===== src/rtl/tap_delay_line_if.sv =====
// Control/data bundle for tap_delay_line: the driver side owns the
// shift controls, data and tap select; the delay line returns the tapped word.
interface tap_delay_line_if #(
  parameter int WIDTH = 8,
  parameter int SEL_W = 4
);
  logic             en;
  logic             flush;
  logic             rotate;
  logic [WIDTH-1:0] d;
  logic             d_valid;
  logic [SEL_W-1:0] sel;
  logic [WIDTH-1:0] q;
  logic             q_valid;
  logic             full;
  logic             sel_err;

  modport master (
    output en, flush, rotate, d, d_valid, sel,
    input  q, q_valid, full, sel_err
  );

  modport slave (
    input  en, flush, rotate, d, d_valid, sel,
    output q, q_valid, full, sel_err
  );
endinterface


===== src/rtl/tap_delay_line.sv =====
// Tapped delay line: DEPTH data/valid stages that either shift in new data
// or recirculate the last stage, with a combinational tap mux on the output.

// One stage: data + valid register with reset > flush > enable priority.
module tap_delay_line_stage #(
  parameter int WIDTH = 8
) (
  input  logic             clk,
  input  logic             reset,
  input  logic             en,
  input  logic             flush,
  input  logic [WIDTH-1:0] d_in,
  input  logic             v_in,
  output logic [WIDTH-1:0] d_out,
  output logic             v_out
);
  // Flush only drops the valid flag; data is kept so it can still be inspected.
  always_ff @(posedge clk) begin
    if (reset) begin
      d_out <= '0;
      v_out <= 1'b0;
    end else if (flush) begin
      v_out <= 1'b0;
    end else if (en) begin
      d_out <= d_in;
      v_out <= v_in;
    end
  end
endmodule

module tap_delay_line #(
  parameter int WIDTH = 8,
  parameter int DEPTH = 8,
  parameter int SEL_W = 4
) (
  input logic               clk,
  input logic               reset,
  tap_delay_line_if.slave   bus
);
  logic [DEPTH:1][WIDTH-1:0] dat;
  logic [DEPTH:1]            vld_pipe;
  logic [DEPTH:1][WIDTH-1:0] dat_nxt;
  logic [DEPTH:1]            vld_nxt;

  // Stage 1 takes either fresh input or the tail of the line (recirculate);
  // with DEPTH=1 the tail is stage 1 itself, so it reloads its own contents.
  assign dat_nxt[1] = bus.rotate ? dat[DEPTH]      : bus.d;
  assign vld_nxt[1] = bus.rotate ? vld_pipe[DEPTH] : bus.d_valid;

  genvar k;
  generate
    for (k = 2; k <= DEPTH; k++) begin : g_feed
      assign dat_nxt[k] = dat[k-1];
      assign vld_nxt[k] = vld_pipe[k-1];
    end
    for (k = 1; k <= DEPTH; k++) begin : g_stage
      tap_delay_line_stage #(.WIDTH(WIDTH)) u_stage (
        .clk   (clk),
        .reset (reset),
        .en    (bus.en),
        .flush (bus.flush),
        .d_in  (dat_nxt[k]),
        .v_in  (vld_nxt[k]),
        .d_out (dat[k]),
        .v_out (vld_pipe[k])
      );
    end
  endgenerate

  // Tap mux: sel=0 is a straight pass of the input, 1..DEPTH picks a stage,
  // anything beyond the line reads as zero and flags the bad select.
  always_comb begin
    bus.q       = '0;
    bus.q_valid = 1'b0;
    bus.sel_err = 1'b1;
    if (bus.sel == '0) begin
      bus.q       = bus.d;
      bus.q_valid = bus.d_valid;
      bus.sel_err = 1'b0;
    end
    for (int i = 1; i <= DEPTH; i++) begin
      if (int'(bus.sel) == i) begin
        bus.q       = dat[i];
        bus.q_valid = vld_pipe[i];
        bus.sel_err = 1'b0;
      end
    end
  end

  assign bus.full = &vld_pipe;
endmodule


===== src/flat_wrapper.sv =====
// flat-port wrapper written by rule: the top's interface ports become plain ports
module tap_delay_line_flat 
#(
  parameter int WIDTH = 8,
  parameter int DEPTH = 8,
  parameter int SEL_W = 4
)
  (clk, reset, bus_en, bus_flush, bus_rotate, bus_d, bus_d_valid, bus_sel, bus_q, bus_q_valid, bus_full, bus_sel_err);
  tap_delay_line_if #(.WIDTH(WIDTH), .SEL_W(SEL_W)) bus_i ();
  input logic clk;
  input logic reset;
  input wire logic [$bits(bus_i.en)-1:0] bus_en;
  input wire logic [$bits(bus_i.flush)-1:0] bus_flush;
  input wire logic [$bits(bus_i.rotate)-1:0] bus_rotate;
  input wire logic [$bits(bus_i.d)-1:0] bus_d;
  input wire logic [$bits(bus_i.d_valid)-1:0] bus_d_valid;
  input wire logic [$bits(bus_i.sel)-1:0] bus_sel;
  output wire logic [$bits(bus_i.q)-1:0] bus_q;
  output wire logic [$bits(bus_i.q_valid)-1:0] bus_q_valid;
  output wire logic [$bits(bus_i.full)-1:0] bus_full;
  output wire logic [$bits(bus_i.sel_err)-1:0] bus_sel_err;
  assign bus_i.en = bus_en;
  assign bus_i.flush = bus_flush;
  assign bus_i.rotate = bus_rotate;
  assign bus_i.d = bus_d;
  assign bus_i.d_valid = bus_d_valid;
  assign bus_i.sel = bus_sel;
  assign bus_q = bus_i.q;
  assign bus_q_valid = bus_i.q_valid;
  assign bus_full = bus_i.full;
  assign bus_sel_err = bus_i.sel_err;
  tap_delay_line #(.WIDTH(WIDTH), .DEPTH(DEPTH), .SEL_W(SEL_W)) u_core (.clk(clk), .reset(reset), .bus(bus_i));
endmodule

===== config.mk =====
export PLATFORM = ihp-sg13g2
export DESIGN_NAME = tap_delay_line_flat
export DESIGN_NICKNAME = d
export VERILOG_FILES = /design/src/rtl/tap_delay_line_if.sv /design/src/rtl/tap_delay_line.sv /design/src/flat_wrapper.sv
export SDC_FILE = /design/constraint.sdc
export NUM_CORES = 1
export LEC_CHECK = 0
export ABC_AREA = 1
export BUFFER_PORTS_ARGS = -buffer_cell sg13g2_buf_2
export CORE_MARGIN = 35
export CORE_UTILIZATION = 60
export CTS_BUF_LIST = sg13g2_buf_8
export DETAILED_ROUTE_END_ITERATION = 8
export PLACE_DENSITY = 0.92
export SYNTH_ARGS = -nofsm -noshare
export SYNTH_HDL_FRONTEND = slang
export SYNTH_SLANG_ARGS = --single-unit

===== constraint.sdc =====
create_clock -name clk -period 2.1 [get_ports clk]
set_input_delay 0.63 -clock clk [delete_from_list [all_inputs] [get_ports clk]]
set_output_delay 0.63 -clock clk [all_outputs]
set_load 0.01 [all_outputs]

### Word level (Yosys, flattened, before mapping)

Index checks and enable logic that the tools add are counted.

| operators by class | value |
|---|---|
| eq/ne operators | 8 |
| multiplexer cells | 29 |
| bitwise gates (word level) | 1 |
| reductions and logical operators | 4 |

Operator list:

| operator | number |
|---|---|
| 2-to-1 mux 8 bit | 10 |
| == test 4 bit (second input constant) | 5 |
| 2-to-1 mux 1 bit | 19 |
| == test 4 x 3 -> 1 bit (second input constant) | 2 |
| AND reduction 8 bit | 1 |
| == test 4 x 2 -> 1 bit (second input constant) | 1 |
| zero test 4 bit | 1 |
| AND reduction 2 bit | 1 |
| OR reduction 2 bit | 1 |
| inverter 1 bit | 1 |

| word-level totals | value |
|---|---|
| register bits | 72 |
| bits of input ports | 18 |

### Logic depth before layout (Yosys ltp)

| depth | value |
|---|---|
| depth in word-level cells | 10 |
| gate-level depth with buffers | 7 |
| gate-level depth less buffers | 7 |

### By module

Synthesis repeated with hierarchy kept, for this count alone.

| second synthesis, totals | value |
|---|---|
| cells, all modules | 657 |
| area total of the unflattened synthesis | 8286.4 um2 |

Modules (own cells, without submodules):

| module | instances | cells an instance | area each (um2) |
|---|---|---|---|
| tap_delay_line_stage | 8 | 59 | 831.0 |
| tap_delay_line | 1 | 185 | 1638.4 |

### Worst setup path after synthesis

Ideal clock, no wire load.

| timing path | value |
|---|---|
| path kind | input to output |
| from | in bus_sel[3] |
| to | out bus_q[5] |
| data arrival time | 1154 ps |
| slack | 316 ps |
| stages on the path | 7 |
| path through | nor2_2 -> buf_2 -> buf_2 -> nand3_1 -> o21ai_1 -> nor2_1 -> nand2_1 |

| between the ends | value |
|---|---|
| cells in the longest elaborated chain, start to end | 10 |

RTL lines:

| element | RTL line | RTL |
|---|---|---|
| start: declaration | flat_wrapper.sv:17 | `input wire logic [$bits(bus_i.sel)-1:0] bus_sel;` |
| zero test 4 bit | tap_delay_line.sv:76 | `if (bus.sel == '0) begin` |
| 2-to-1 mux 8 bit | tap_delay_line.sv:76 |  |
| 2-to-1 mux 8 bit (7 in a row) | tap_delay_line.sv:82 | `if (int'(bus.sel) == i) begin` |
| 2-to-1 mux 8 bit * | tap_delay_line.sv:82 |  |
| end: declaration | flat_wrapper.sv:18 | `output wire logic [$bits(bus_i.q)-1:0] bus_q;` |

Mark *: on every way between the ends. The rest lies on a longest branch, timed or not.

### Worst setup path in the final report

| timing path | value |
|---|---|
| from | in bus_sel[1] |
| to | out bus_q[5] |

The elaborated chain is that of the path after synthesis.

==> reports/metrics.yaml <==
worst_setup_path:
  crit_chain: "buf_2, inv_1, nor2_2, buf_8, buf_1, nand3_1, o21ai_1, nor2_1, nand2_1, buf_2"
  cp_max_fo: 8
  crit_required_ns: 1.47
  cp.arrival_ns: 1.42
  cpMostUsedCell: "buf_2"
  worstSetupStartpointType: "input port"
  path_class: "in -> out"
  max_stage_delay_ns: 0.12
  critPathSlowestCell: "nor2_2"
  crit_path_end_kind: "output port"
floorplanning:
  core_area_sq_um: 10830
  dieArea_sq_um: 31160
  die_w_um: 176.5
  pin_count: 29
  nWellTaps: 0
  rows: 27
  die_h_um: 176.5
  start_util_pct: 62.88
grt:
  grtUsageTotal_pct: 6.322
  grt_pass1_wl_um: 22790
  grt_max_degree: 17
  gr-total-overflow: 0
  grt_pass1_vias: 3547
  antenna_found_initial: 0
placement:
  dpl-instance-area_sq_um: 7773
  post-dp-hpwl_um: 11250
  gp_congestion: 0.4911
  dp.cells: 588
  dp_worst_setup_slack_ns: -0.002727
  io_buffer_count: 28
sta:
  min_period_ns: 2.050
  postLayoutSetupSlackWorst_ns: 0.05042
  finalHoldViolations: 0
  relSlewSlack_pct: 88.61
  drv_fanout: 1
  skew_ns: 0.002712
  finalSetupViolCount: 0
  max_slew.worst_pin.slew_ns: 0.2856
  rsz0062_at_grt: "yes"
  fin_crit_sh_pct: 97.60
  fmax_mhz: 487.9
  slew_violations: 0
detailed_routing:
  totalWireLength_um: 14510
  wl_per_cell_um: 23.59
  dr.pass1.iters: 4
  drc: 0
  vias: 3627
  via_per_inst: 5.898
  postRouteAntennaNets: 0
  drtIter0Drc: 399
power_and_ir_drop:
  ir_drop_mv: 8.157
  power_uw: 3194
  p_leak_uw: 0.2036
  power_density_nw_per_um2: 386.7
yosys:
  synth_most_common_cell: "o21ai_1"
  ys_top_cells_by_area: "dfrbpq_1 52%, o21ai_1 13%, a21oi_1 11%, nand3_1 7.2%, nand2_1 4.3%"
  synth_top_area_share_pct: 51.81
  synthSimpleGateAreaFrac_pct: 15.38
  syn_area_per_cell_sq_um: 14.93
  synth.distinct_cells: 18
  synth_flop_cell: "dfrbpq_1"
  yosysTopAreaCell: "dfrbpq_1"
  syn_area_sq_um: 6808
  synthTopCellsByCount: "95 x o21ai_1, 82 x a21oi_1, 72 x dfrbpq_1, 54 x nand3_1, 50 x inv_1"
  synthCells: 456
  synth_comb_area_leader: "compound AO/OA/AOI/OAI gates"
  synthMuxAreaShare_pct: 0
  synth_xor_area_share_pct: 0
  synth_compound_area_share_pct: 23.59
  synth_warnings: 1
  ys_seq_elements: 72
  yosysSeqAreaShare_pct: 51.81
worst_hold_path:
  hold_class: "reg -> reg"
clock_tree:
  cts.htree.levels: 4
  ctsHoldBuffers: 0
  clock_path_buffers: 2
  cts_tree: "built"
  cts_buffers: 17
  cts.clk_slew.worst_paths_ns: 0.03
  clock-sinks: 72
  insertion_delay_ns: 0.23
  cts-root-buf: "buf_8"
layout:
  final_cells: 615
  finalNetCount: 627
  area.growth.synth_to_final_pct: 21.32
  final_area_sq_um: 8259
  drive_above_1_share_pct: 11.71
  antenna_cells: 0
run_status:
  status: "complete, but fails checks"
  violations: "max-fanout violations"
flow_run:
  maxCapViolCount: 0
==> routing by layer <==
metal	vias up	wire [um]	GRT usage (%)	share of wire, %
Metal1	1850	-	-	-
Metal2	1605	7473	16.46	52
Metal3	169	6061	9.514	42
Metal4	3	932	0.05626	6.4
Metal5	-	43	0	0.30
==> cell families (layout without fill, tap and decap cells) <==
family                 Yosys count  after routing
AO/OA/AOI/OAI                  177            177
buffers and inverters           80            168
flip-flops                      72             72
other                            1             72
AND/OR/NAND/NOR                126            126
==> layout by cell type (no fill, tap or decap), drive strengths merged <==
cell,Yosys,final
nand4,2,2
nand2,41,41
dfrbpq,72,72
nand3,54,54
inv,52,60
a21oi,82,82
nor2,28,28
buf,28,108
o21ai,95,95
tiehi,1,72
nor2b,1,1
==> final cells by class <==
class / instances / area [sq um]
Tie cell: 72 / 522.5
Clock buffer: 17 / 401.0
Timing Repair Buffer: 91 / 814.7
Clock inverter: 8 / 43.55
Inverter: 52 / 290.3
Fill cell: 502 / 2567
Multi-Input combinational cell: 303 / 2660
Sequential cell: 72 / 3527
==> critical path, delay by kind of cell <==
kind	cells	cell delay [ns]
buf+inv	5	0.43
simple gates	4	0.30
compound gates	1	0.06
==> metrics by stage <==
stage | util (%) | hold WS (ns) | TNS [ns]
floorplan | - | 0.2771 | 0
global placement | 71.79 | 0.2929 | 0
detailed placement | 71.79 | 0.2975 | -0.002727
CTS | 76.05 | 0.3061 | 0
global route | 76.29 | 0.3222 | -0.03691
finish | 76.29 | 0.3054 | 0
==> repair_timing <==
action                     in CTS  in global routing
gates resized for setup         0                  6
setup buffers                   2                  0
setup endpoints to repair       1                  9
==> registers in the layout (all words and copies together), names as in the netlist <==
name and cells:
u_core.g_stage.u_stage.v_out 8, u_core.g_stage.u_stage.d_out 64
==> final timing paths <==
path,startpoint,slack [ns],to,cells past startpoint
worst max register to register,u_core.g_stage[8].u_stage.d_out[1]$_SDFFE_PP0P_,1.55,u_core.g_stage[8].u_stage.d_out[1]$_SDFFE_PP0P_,2
worst min register to register,u_core.g_stage[7].u_stage.d_out[5]$_SDFFE_PP0P_,0.31,u_core.g_stage[7].u_stage.d_out[5]$_SDFFE_PP0P_,2
worst max-delay path,bus_sel[1],0.05,bus_q[5],10
worst min-delay path,u_core.g_stage[7].u_stage.d_out[5]$_SDFFE_PP0P_,0.31,u_core.g_stage[7].u_stage.d_out[5]$_SDFFE_PP0P_,2
==> power breakdown <==
part	internal [uW]	total (uW)	switching (uW)
Combinational	75.9	231	155
Sequential	1950	1990	35.6
Clock	599	976	377
Total	2630	3190	568
Note: power is estimated with default switching activity, not from simulation.
